## src/rtl/adder_pkg.sv

```systemverilog
// Shared constants and types for the ripple-carry adder leaf.
// Pure declarations: no latency, no flow control.
// sum_t is the carry-extended result used when checking {cout, s}.
package adder_pkg;

    localparam int ADDER_DEFAULT_WIDTH = 4;

    typedef logic [ADDER_DEFAULT_WIDTH:0] sum_t;

endpackage

```

## src/rtl/adder_4bit_if.sv

```systemverilog
// Operand/result bundle between a datapath producer and the adder leaf.
// Latency set by the attached adder (1 cycle); no backpressure signals exist.
// master drives operands and reads results, slave is the adder side.
interface adder_4bit_if
    import adder_pkg::*;
#(
    parameter int WIDTH = ADDER_DEFAULT_WIDTH
) ();

    logic             in_valid;
    logic             cin;
    logic [WIDTH-1:0] a;
    logic [WIDTH-1:0] b;
    logic [WIDTH-1:0] s;
    logic             cout;
    logic             overflow;
    logic             zero;
    logic             out_valid;

    modport master (
        output in_valid, cin, a, b,
        input  s, cout, overflow, zero, out_valid
    );

    modport slave (
        input  in_valid, cin, a, b,
        output s, cout, overflow, zero, out_valid
    );

endinterface

```

## src/rtl/full_adder.sv

```systemverilog
// Single-bit full adder cell, one link of the ripple chain.
// Purely combinational, zero latency.
// No flow control.
module full_adder (
    input  logic a,
    input  logic b,
    input  logic ci,
    output logic s,
    output logic co
);

    assign s  = a ^ b ^ ci;
    assign co = (a & b) | (a & ci) | (b & ci);

endmodule

```

## src/rtl/adder_4bit.sv

```systemverilog
// Registered ripple-carry adder s = a + b + cin with cout/overflow/zero flags.
// Latency 1 cycle, one operation per cycle.
// No backpressure: results hold when in_valid is low, out_valid follows in_valid.
module adder_4bit
    import adder_pkg::*;
#(
    parameter int WIDTH = ADDER_DEFAULT_WIDTH
) (
    input  logic         clk,
    input  logic         rst,
    adder_4bit_if.slave  bus
);

    logic [WIDTH:0]   c;
    logic [WIDTH-1:0] sum;

    assign c[0] = bus.cin;

    for (genvar i = 0; i < WIDTH; i++) begin : g_fa
        full_adder u_fa (
            .a  (bus.a[i]),
            .b  (bus.b[i]),
            .ci (c[i]),
            .s  (sum[i]),
            .co (c[i+1])
        );
    end

    always_ff @(posedge clk) begin
        if (rst) begin
            bus.s         <= '0;
            bus.cout      <= 1'b0;
            bus.overflow  <= 1'b0;
            bus.zero      <= 1'b1;
            bus.out_valid <= 1'b0;
        end else begin
            bus.out_valid <= bus.in_valid;
            // Flags travel with the sum so they stay coherent while holding.
            if (bus.in_valid) begin
                bus.s        <= sum;
                bus.cout     <= c[WIDTH];
                bus.overflow <= c[WIDTH] ^ c[WIDTH-1];
                bus.zero     <= (sum == '0);
            end
        end
    end

endmodule

```

## src/flat_wrapper.sv

```systemverilog
// flat-port wrapper written by rule: the top's interface ports become plain ports
module adder_4bit_flat import adder_pkg::*;
#(
    parameter int WIDTH = ADDER_DEFAULT_WIDTH
)
  (clk, rst, bus_in_valid, bus_cin, bus_a, bus_b, bus_s, bus_cout, bus_overflow, bus_zero, bus_out_valid);
  adder_4bit_if #(.WIDTH(WIDTH)) bus_i ();
  input  logic clk;
  input  logic rst;
  input wire logic [$bits(bus_i.in_valid)-1:0] bus_in_valid;
  input wire logic [$bits(bus_i.cin)-1:0] bus_cin;
  input wire logic [$bits(bus_i.a)-1:0] bus_a;
  input wire logic [$bits(bus_i.b)-1:0] bus_b;
  output wire logic [$bits(bus_i.s)-1:0] bus_s;
  output wire logic [$bits(bus_i.cout)-1:0] bus_cout;
  output wire logic [$bits(bus_i.overflow)-1:0] bus_overflow;
  output wire logic [$bits(bus_i.zero)-1:0] bus_zero;
  output wire logic [$bits(bus_i.out_valid)-1:0] bus_out_valid;
  assign bus_i.in_valid = bus_in_valid;
  assign bus_i.cin = bus_cin;
  assign bus_i.a = bus_a;
  assign bus_i.b = bus_b;
  assign bus_s = bus_i.s;
  assign bus_cout = bus_i.cout;
  assign bus_overflow = bus_i.overflow;
  assign bus_zero = bus_i.zero;
  assign bus_out_valid = bus_i.out_valid;
  adder_4bit #(.WIDTH(WIDTH)) u_core (.clk(clk), .rst(rst), .bus(bus_i));
endmodule
```

## config.mk

```make
export PLATFORM = asap7
export DESIGN_NAME = adder_4bit_flat
export DESIGN_NICKNAME = d
export VERILOG_FILES = /design/src/rtl/adder_pkg.sv /design/src/rtl/adder_4bit_if.sv /design/src/rtl/full_adder.sv /design/src/rtl/adder_4bit.sv /design/src/flat_wrapper.sv
export SDC_FILE = /design/constraint.sdc
export NUM_CORES = 1
export LEC_CHECK = 0
export BUFFER_PORTS_ARGS = -buffer_cell BUFx2_ASAP7_75t_R
export CORE_MARGIN = 1.5
export CORE_UTILIZATION = 35
export CORNER = BC
export DETAILED_ROUTE_END_ITERATION = 10
export SYNTH_ARGS = -nofsm -noshare
export SYNTH_HDL_FRONTEND = slang
export SYNTH_SLANG_ARGS = --single-unit
export TNS_END_PERCENT = 5
```

## constraint.sdc

```tcl
# times in ps, capacitances in fF
create_clock -name clk -period 530 [get_ports clk]
set_clock_uncertainty 20 [all_clocks]
set_input_delay 53 -clock clk [delete_from_list [all_inputs] [get_ports clk]]
set_output_delay 53 -clock clk [all_outputs]
set_load 0.5 [all_outputs]
```

* Yosys cells after proc, flatten, opt, wreduce, memory -nomap -nowiden
Index checks and enable logic that the tools add are counted.
** Storage, ports and cells
- Register bits after elaboration :: 8
- Input port bits :: 12
- Output and inout port bits :: 8
- Logic and storage cells :: 35
** Cells by class
- Bitwise operators :: 29
- Reduce and logical (&&, ||, !) cells :: 1
** Operators with widths (count)
- $and 1x1->1 :: 12
- $xor 1x1->1 :: 9
- $or 1x1->1 :: 8
- $logic_not 4->1 :: 1

* Logic depth before layout (Yosys ltp)
Gate-level depths: netlist of the first run.
- Depth in word-level cells :: 13
- Depth in mapped cells :: 9
- Depth with buffers taken out :: 9

* Hierarchy
Synthesis of the first run repeated with hierarchy kept, for this count alone.
** Second synthesis, totals
- Cell total of the unflattened synthesis :: 48
- Area total of the unflattened synthesis :: 6.255 sq um
** Modules (own cells, without submodules)
- adder_4bit :: times used 1, cells each 36, area each 4.855 sq um, seq. area each 2.333 sq um
- full_adder :: times used 4, cells each 3, area each 0.350 sq um, seq. area each 0.000 sq um

* Least setup slack after synthesis of the first run
OpenSTA, ideal clock, no wires.
- Path kind :: input -> register
- Start point :: in bus_a[0]
- End point :: reg, netlist name u_core.bus.zero
- Setup time :: 15.4 ps
- Arrival :: 212.7 ps
- Required time :: 494.6 ps
- Slack :: 281.9 ps
- Cell stages on the path :: 8
- Path buffers :: 0
- Cells stage by stage :: FAx1 -> INVx1 -> FAx1 -> FAx1 -> INVx1 -> FAx1 -> OR4x1 -> NAND2x1
** Between the ends
- Cells in the longest elaborated chain, start to end :: 11
- Elaborated cells between the ends (all ways) :: 18
- Those cells by class :: bitwise (17); reduce/logical (1)
** RTL lines
- start: declaration :: line flat_wrapper.sv:12 : input wire logic [$bits(bus_i.a)-1:0] bus_a;
- $and 1x1->1 :: line full_adder.sv:13 : assign co = (a & b) | (a & ci) | (b & ci);
- $or 1x1->1 * (2 in a row) :: line full_adder.sv:13
- $and 1x1->1 :: line full_adder.sv:13
- $or 1x1->1 :: line full_adder.sv:13
- $or 1x1->1 * :: line full_adder.sv:13
- $and 1x1->1 :: line full_adder.sv:13
- $or 1x1->1 :: line full_adder.sv:13
- $or 1x1->1 * :: line full_adder.sv:13
- $xor 1x1->1 * :: line full_adder.sv:12 : assign s = a ^ b ^ ci;
- via u_core.g_fa[3].u_fa.s :: line full_adder.sv:8 : output logic s,
- $logic_not 4->1 * :: line adder_4bit.sv:43 : bus.zero <= (sum == '0);
Mark *: on every way through the listed nets, which the timed path passes. The rest lies on a longest branch.
A chain may end at the register's enable or synchronous reset.

* Worst setup path in the final report of the first run
- Start point :: in bus_a[0]
- End point :: reg, netlist name u_core.bus.zero
** Between the ends
- Cells in the longest elaborated chain, start to end :: 11
- Elaborated cells between the ends (all ways) :: 18
- Those cells by class :: bitwise (17); reduce/logical (1)
** RTL lines (line)
- $and 1x1->1 :: full_adder.sv:13
- $or 1x1->1 * (2 in a row) :: full_adder.sv:13
- $and 1x1->1 :: full_adder.sv:13
- $or 1x1->1 :: full_adder.sv:13
- $or 1x1->1 * :: full_adder.sv:13
- $and 1x1->1 :: full_adder.sv:13
- $or 1x1->1 :: full_adder.sv:13
- $or 1x1->1 * :: full_adder.sv:13
- $xor 1x1->1 * :: full_adder.sv:12
- via u_core.g_fa[3].u_fa.s :: full_adder.sv:8
- $logic_not 4->1 * :: adder_4bit.sv:43
Marked as above.

==> impl_metrics.tcl, run 1 <==
set metrics [dict create \
    finalCritPeriodShare 0.446 \
    viasPerCell 4.43 \
    area.growth.synth_to_final_pct 37.7 \
    crit_fanout 2 \
    clk_pin_slew_ps 11 \
    grt_pass1_wl_um 173 \
    post-route-drc-count 0 \
    clkLatencyLatePin_ps 27 \
    p_sw_frac 0.282 \
    ant_nets 0 \
    grt_overflow 0 \
    cts_hold_buf 0 \
    placedInstanceArea_um2 8.09 \
    die_h_um 7.15 \
    root_buffer "BUFx2" \
    clkPwrFrac 0.265 \
    yosysSeqAreaShare 0.386 \
    dieArea_um2 51.2 \
    rsz0062_at_grt "false" \
    worst-setup-path-type "input port to flop" \
    syn-instance-count 50 \
    grt_util_all_layers 0.0285 \
    fmax_mhz 4230 \
    hold_viol_final 0 \
    fin_nets 89 \
    nFillCells 104 \
    place_inst 96 \
    ys_ff_latch 8 \
    p_int_mw 0.0406 \
    hold_class "flop to flop" \
    maxCapViolations 0 \
    whs_ps 26.9 \
    p_seq_frac 0.454 \
    synth_cell_types 11 \
    drt-m2-wl_um 38 \
    core-area_um2 15.5 \
    grt_pass1_vias 445 \
    leakagePower_nw 4.45 \
    setup_tns_ps 0 \
    globalplace.congestion 0.508 \
    critPathCaptureType "flop" \
    drtIter0Drc 25 \
    stdcell_count 99 \
    drive_gt1_frac 0.437 \
    syn-num-nets 66 \
    clock-sinks 8 \
    h-tree-depth 1 \
    worst_pin_slew_ps 46.2 \
    ys_warn_count 1 \
    wl_per_cell_um 1.04 \
    syn_avg_cell_area_um2 0.121 \
    postCtsSetupBuffers 0 \
    highest_layer "M5" \
    grt_start_max_net_pins 16 \
    required_ps 529 \
    path_common_cell "FAx1" \
    rows 14 \
    wl_um 103 \
    power_mw 0.0565 \
    syn_area_um2 6.04 \
    status "finished, final reports clean" \
    m4_wirelength_um 16 \
    port_buffers 19 \
    start_kind "input port" \
    crit_slowest_cell "FAx1" \
    max_stage_delay_ps 41 \
    fin_crit_ps 236 \
    maxSlewViolCount 0 \
    finalSetupViolCount 0 \
    switchingPower_mw 0.0159 \
    cts_resized 0 \
    vias 439 \
    drtPass1Iterations 2 \
    dpl.hpwl_um 91.4 \
    p_comb_frac 0.281 \
    crit_arrival_ps 235 \
    die_w_um 7.15 \
    cts_buffer_depth 2 \
    initial_core_util 0.389 \
    antennaDiodeCount 0 \
    cts_tree "built" \
    path_cells "BUFx2 -> FAx1 -> INVx1 -> FAx1 -> FAx1 -> INVx1 -> FAx1 -> OR4x1 -> NAND2x1" \
    pin_count 20 \
    ir_drop_mv 1.29 \
    fin_area_um2 8.31 \
    cts_buffers 3 \
    wl_m3_um 40 \
    slew_headroom 0.856 \
    power_density_nw_per_um2 6800 \
]
synth_stat cells:
cell type,n,area [um^2]
NAND2x1,6,0.525
OAI21x1,1,0.117
OR4x1,1,0.102
BUFx6f,1,0.146
OA21x2,1,0.102
DFFHQNx1,8,2.33
OA211x2,7,0.816
NOR3x1,1,0.160
FAx1,4,0.816
INVx1,19,0.831
AND2x2,1,0.0875
through the flow:
| step | util | setup slack [ps] |
|---|---|---|
| after floorplan | - | 282 |
| after global placement | 0.522 | 260 |
| after detailed placement | 0.522 | 257 |
| after CTS | 0.536 | 291 |
| after global routing | 0.536 | 283 |
| final | 0.536 | 294 |
power groups by stage:
stage / clock network (mW) / registers (mW) / logic (mW)
after global placement: 0 / 0.0263 / 0.0160
after detailed placement: 0 / 0.0263 / 0.0161
after floorplan: 0 / 0.0262 / 0.0110
final: 0.0149 / 0.0257 / 0.0159
after global routing: 0.0162 / 0.0257 / 0.0169
after CTS: 0.0151 / 0.0257 / 0.0161
state kept, by name, indices dropped and copies added, names as in the netlist:
signal	cells
u_core.bus.cout	1
u_core.bus.out_valid	1
u_core.bus.overflow	1
u_core.bus.s	4
u_core.bus.zero	1
metal layers:
layer / vias to the layer above / global-route usage
M6: 0 / 0
M3: 22 / 0.0426
M4: 8 / 0.0231
M1: 183 / -
M2: 226 / 0.0506
M5: 0 / 0.0285
M7: - / 0
cells by family (layout without fill, tap and decap cells):
group,Yosys count,in the layout,share of synthesized area
buffers and inverters,20,41,0.162
AOI/OAI and AO/OA,9,9,0.171
adders and majority gates,4,4,0.135
and+or+nand+nor,9,9,0.145
DFF,8,8,0.386
layout by cell type (no fill, tap or decap):
cell,n
OA211x2,7
BUFx2,22
FAx1,4
NAND2x1,6
AND2x2,1
INVx1,19
NOR3x1,1
DFFHQNx1,8
OAI21x1,1
OR4x1,1
OA21x2,1
final timing paths:
check / startpoint / to / slack (ps) / cells past startpoint
hold reg to reg: u_core.bus.zero / u_core.bus.zero / 27 / 2
setup reg to reg: u_core.bus.overflow / u_core.bus.overflow / 438 / 3
hold / removal: u_core.bus.zero / u_core.bus.zero / 27 / 2
setup / recovery: bus_a[0] / u_core.bus.zero / 294 / 9
worst max-delay path: cells and delay by family:
family | cells | cell delay (ps)
AND/OR/NAND/NOR | 2 | 41
buffers and inverters | 3 | 40
adder cells (fa/ha/maj) | 4 | 100
area by class of cell:
cell class,count,area (um^2),area share
Inverter,19,0.831,0.100
Timing Repair Buffer,19,1.39,0.167
Tap cell,28,0.816,0.0982
Clock buffer,3,0.219,0.0263
Sequential cell,8,2.33,0.281
Multi-Input combinational cell,22,2.73,0.328
(Power assumes the default switching activity.)
==> run 2, diff against run 1 <==
==> constraint.sdc (replaced) <==
# times in ps, capacitances in fF
create_clock -name clk -period 215 [get_ports clk]
set_clock_uncertainty 20 [all_clocks]
set_input_delay 21.5 -clock clk [delete_from_list [all_inputs] [get_ports clk]]
set_output_delay 21.5 -clock clk [all_outputs]
set_load 0.5 [all_outputs]
==> run 2 against run 1 <==
Clock power grew 150%. Flip-flop and latch count is the same. Utilization grew 0.47 points. Non-clock buffer count grew 1. Cell count grew 1.0%. Cell area grew 0.88%. Total power grew 150%. Critical path depth grew 1. First-iteration DRC count shrank 44%. Wire length shrank 3.9%. Critical endpoint is now u_core.bus.s[3]. Largest power group unchanged. Highest routed layer unchanged.
==> impl_metrics.tcl, run 2 (same netlist as run 1, synthesis figures left out) <==
set metrics [dict create \
    cts_buffers 3 \
    h-tree-depth 1 \
    wl_um 99 \
    leakagePower_nw 4.49 \
    whs_ps 0.786 \
    fin_nets 90 \
    area.growth.synth_to_final_pct 38.9 \
    critPathCaptureType "flop" \
    drtPass1Iterations 2 \
    finalSetupViolCount 0 \
    start_kind "input port" \
    rsz0062_at_grt "false" \
    status "finished, final reports clean" \
    fmax_mhz 4890 \
    dieArea_um2 51.2 \
    cts_resized 0 \
    grt_overflow 0 \
    mostFrequentLayoutCells "23 x BUFx2, 19 x INVx1, 8 x DFFHQNx1, 7 x OA211x2, 6 x NAND2x1" \
    wl_per_cell_um 0.990 \
    ir_drop_mv 3.10 \
    path_cells "BUFx2 -> FAx1 -> INVx1 -> FAx1 -> FAx1 -> INVx1 -> FAx1 -> INVx1 -> NAND2x1 -> OA211x2" \
    largest-register "u_core.bus.s" \
    ant_nets 0 \
    power_density_nw_per_um2 16600 \
    die_h_um 7.15 \
    cts_hold_buf 1 \
    postCtsSetupBuffers 0 \
    fin_area_um2 8.38 \
    fin_crit_ps 205 \
    grt_start_max_net_pins 16 \
    post-route-util 0.540 \
    final_common_cell "BUFx2" \
    finalCritPeriodShare 0.952 \
    setup_tns_ps 0 \
    drive_gt1_frac 0.444 \
    post-route-drc-count 0 \
    placedInstanceArea_um2 8.09 \
    rows 14 \
    stdcell_count 100 \
    clkLatencyLatePin_ps 27 \
    viasPerCell 4.20 \
    globalplace.congestion 0.507 \
    clock-sinks 8 \
    worst_slack_ps 10.3 \
    port_buffers 19 \
    cp_top_family "adder cells" \
    crit_fanout 2 \
    dp_slack_ps -26.1 \
    core-area_um2 15.5 \
    worst_pin_slew_ps 45.4 \
    max_stage_delay_ps 41 \
    cts_tree "built" \
    maxCapViolations 0 \
    vias 420 \
    slew_headroom 0.858 \
    cts_buffer_depth 2 \
    required_ps 219 \
    initial_core_util 0.389 \
    antennaDiodeCount 0 \
    maxSlewViolCount 0 \
    path_common_cell "FAx1" \
    die_w_um 7.15 \
    grt_util_all_layers 0.0277 \
    crit_arrival_ps 209 \
    dpl.hpwl_um 90.2 \
    hold_viol_final 0 \
    largest_reg_flops 4 \
    root_buffer "BUFx2" \
    power_mw 0.140 \
    clk_pin_slew_ps 11 \
    pin_count 20 \
    hold_class "input port to flop" \
    place_inst 96 \
    crit_slowest_cell "FAx1" \
    critPathBufInv 4 \
    worst-setup-path-type "input port to flop" \
    drtIter0Drc 14 \
    grt_pass1_vias 439 \
    grt_pass1_wl_um 174 \
]
-- run 2: cell types whose count changed in the layout (fill, tap and decap cells not counted), sizes merged --
cell,change
BUF,+1
-- run 2: layout make-up --
type                            instances  area [um^2]
Multi-Input combinational cell         22         2.73
Fill cell                             100         7.13
Inverter                               19        0.831
Timing Repair Buffer                   20         1.46
Clock buffer                            3        0.219
Tap cell                               28        0.816
Sequential cell                         8         2.33
-- run 2: worst reg2reg max path, stage delays in order, from the launching register on --
cell and delay [ps]:
DFFHQNx1 34, INVx1 11, OAI21x1 9, NOR3x1 11
-- run 2: report_power, final --
group | switching, mW | leakage [nW] | total [mW] | internal [mW]
sequential | 0.00147 | 1.26 | 0.0633 | 0.0618
combinational | 0.0195 | 3.10 | 0.0393 | 0.0198
clock | 0.0183 | 0.130 | 0.0370 | 0.0187
total | 0.0393 | 4.49 | 0.140 | 0.100
-- run 2: metal layers --
layer  routed length [um]  track usage  vias to the layer above
M1                      -            -                      185
M5                      6       0.0235                        0
M7                      0            0                        -
M3                     35       0.0426                       24
M4                     13       0.0215                        6
M2                     43       0.0520                      205
M6                      0            0                        0
-- run 2: path summary, 6_finish.rpt --
path / slack [ps] / endpoint / start / depth (start not counted)
setup / recovery: 10 / u_core.bus.s[3] / bus_a[0] / 10
hold / removal: 0.8 / u_core.bus.overflow / bus_b[3] / 3
setup reg to reg: 123 / u_core.bus.overflow / u_core.bus.overflow / 3
hold reg to reg: 28 / u_core.bus.zero / u_core.bus.zero / 2
==> run 3, diff against run 2 <==
==> constraint.sdc (replaced) <==
# times in ps, capacitances in fF
create_clock -name clk -period 246 [get_ports clk]
set_clock_uncertainty 20 [all_clocks]
set_input_delay 24.6 -clock clk [delete_from_list [all_inputs] [get_ports clk]]
set_output_delay 24.6 -clock clk [all_outputs]
set_load 0.5 [all_outputs]
==> run 3 against run 2 <==
First-iteration DRC count is 50% lower. Critical endpoint is now u_core.bus.zero. Hold slack better by 1.4 ps. Cell area down 0.87%. Clock power decreased by 12%. Wire length up 4.0%. Flip-flop and latch count did not move. Combinational power is 13% lower. Non-clock buffer count fell by 1. Die area unchanged. Setup slack better by 29 ps. Critical path depth fell by 1. Via count rose by 0.48%.
==> impl_metrics.tcl, run 3 (same netlist as run 1, synthesis figures left out) <==
set metrics [dict create \
    fin_nets 89 \
    globalplace.congestion 0.509 \
    status "finished, final reports clean" \
    clock-sinks 8 \
    port_buffers 19 \
    final_common_cell "BUFx2" \
    cts_buffer_depth 2 \
    cts_resized 0 \
    stdcell_count 99 \
    area.growth.synth_to_final_pct 37.7 \
    hold_viol_final 0 \
    crit_fanout 2 \
    crit_arrival_ps 206 \
    hold_class "input port to flop" \
    drive_gt1_frac 0.437 \
    die_w_um 7.15 \
    fmax_mhz 4830 \
    wl_m3_um 38 \
    vias 422 \
    critPathCaptureType "flop" \
    initial_core_util 0.389 \
    wl_per_cell_um 1.04 \
    required_ps 245 \
    maxSlewViolCount 0 \
    grt_start_max_net_pins 16 \
    largest_reg_flops 4 \
    fin_area_um2 8.31 \
    clkLatencyLatePin_ps 27 \
    worst_slack_ps 39.1 \
    cts_hold_buf 0 \
    power_density_nw_per_um2 14700 \
    grt_pass1_vias 434 \
    dp_slack_ps 2.81 \
    largest-register "u_core.bus.s" \
    worst-setup-path-type "input port to flop" \
    leakagePower_nw 4.45 \
    rows 14 \
    drtPass1Iterations 2 \
    root_buffer "BUFx2" \
    wl_um 103 \
    core-area_um2 15.5 \
    grt_util_all_layers 0.0288 \
    fin_crit_ps 207 \
    postCtsSetupBuffers 0 \
    die_h_um 7.15 \
    cts_buffers 3 \
    pin_count 20 \
    ant_nets 0 \
    grt_pass1_wl_um 178 \
    mostFrequentLayoutCells "22 x BUFx2, 19 x INVx1, 8 x DFFHQNx1, 7 x OA211x2, 6 x NAND2x1" \
    placedInstanceArea_um2 8.09 \
    viasPerCell 4.26 \
    dieArea_um2 51.2 \
    slew_headroom 0.860 \
    post-route-drc-count 0 \
    finalSetupViolCount 0 \
    h-tree-depth 1 \
    grt_overflow 0 \
    m4_wirelength_um 16 \
    start_kind "input port" \
    worst_pin_slew_ps 44.7 \
    rsz0062_at_grt "false" \
    ir_drop_mv 2.55 \
    finalCritPeriodShare 0.841 \
    clk_pin_slew_ps 11 \
    setup_tns_ps 0 \
    place_inst 96 \
    drt-m2-wl_um 41 \
    drtIter0Drc 7 \
    antennaDiodeCount 0 \
    dpl.hpwl_um 91.7 \
    cts_tree "built" \
    maxCapViolations 0 \
]
run 3: metal layers:
metal  vias to the layer above  GRT usage  part of all wire
M6                           0          0                 0
M1                         183          -                 -
M7                           -          0                 0
M2                         211     0.0554              0.40
M4                           6     0.0239              0.16
M3                          22     0.0394              0.37
M5                           0     0.0277             0.068
run 3: critical path, cell delays in order:
cell and delay (ps):
BUFx2 13, FAx1 16, INVx1 12, FAx1 22
FAx1 21, INVx1 16, FAx1 40, OR4x1 31
NAND2x1 10
run 3: stage by stage:
stage	utilization	total power, mW	hold WS [ps]
after floorplan	-	0.0803	18.3
after global placement	0.522	0.0911	26.9
after detailed placement	0.522	0.0912	26.6
after CTS	0.536	0.123	1.52
after global routing	0.536	0.127	2.23
final	0.536	0.122	2.23
run 3: worst paths after layout:
check / from / endpoint / slack, ps / cells after the start
worst min register to register: u_core.bus.zero / u_core.bus.zero / 28 / 2
worst max register to register: u_core.bus.zero / u_core.bus.zero / 154 / 2
worst min-delay path: bus_a[3] / u_core.bus.overflow / 2 / 3
worst max-delay path: bus_a[0] / u_core.bus.zero / 39 / 9
run 3: area by class of cell:
type / instances / area, um^2
inverter: 19 / 0.831
sequential: 8 / 2.33
clock buffer: 3 / 0.219
timing repair buffer: 19 / 1.39
multi-input combinational: 22 / 2.73
tap: 28 / 0.816
fill: 95 / 7.20
run 3: report_power, final:
group	switching, mW	leakage (nW)	internal (mW)
Combinational	0.0170	3.06	0.0170
Clock	0.0160	0.130	0.0163
Sequential	0.00128	1.26	0.0540
Total	0.0344	4.45	0.0874
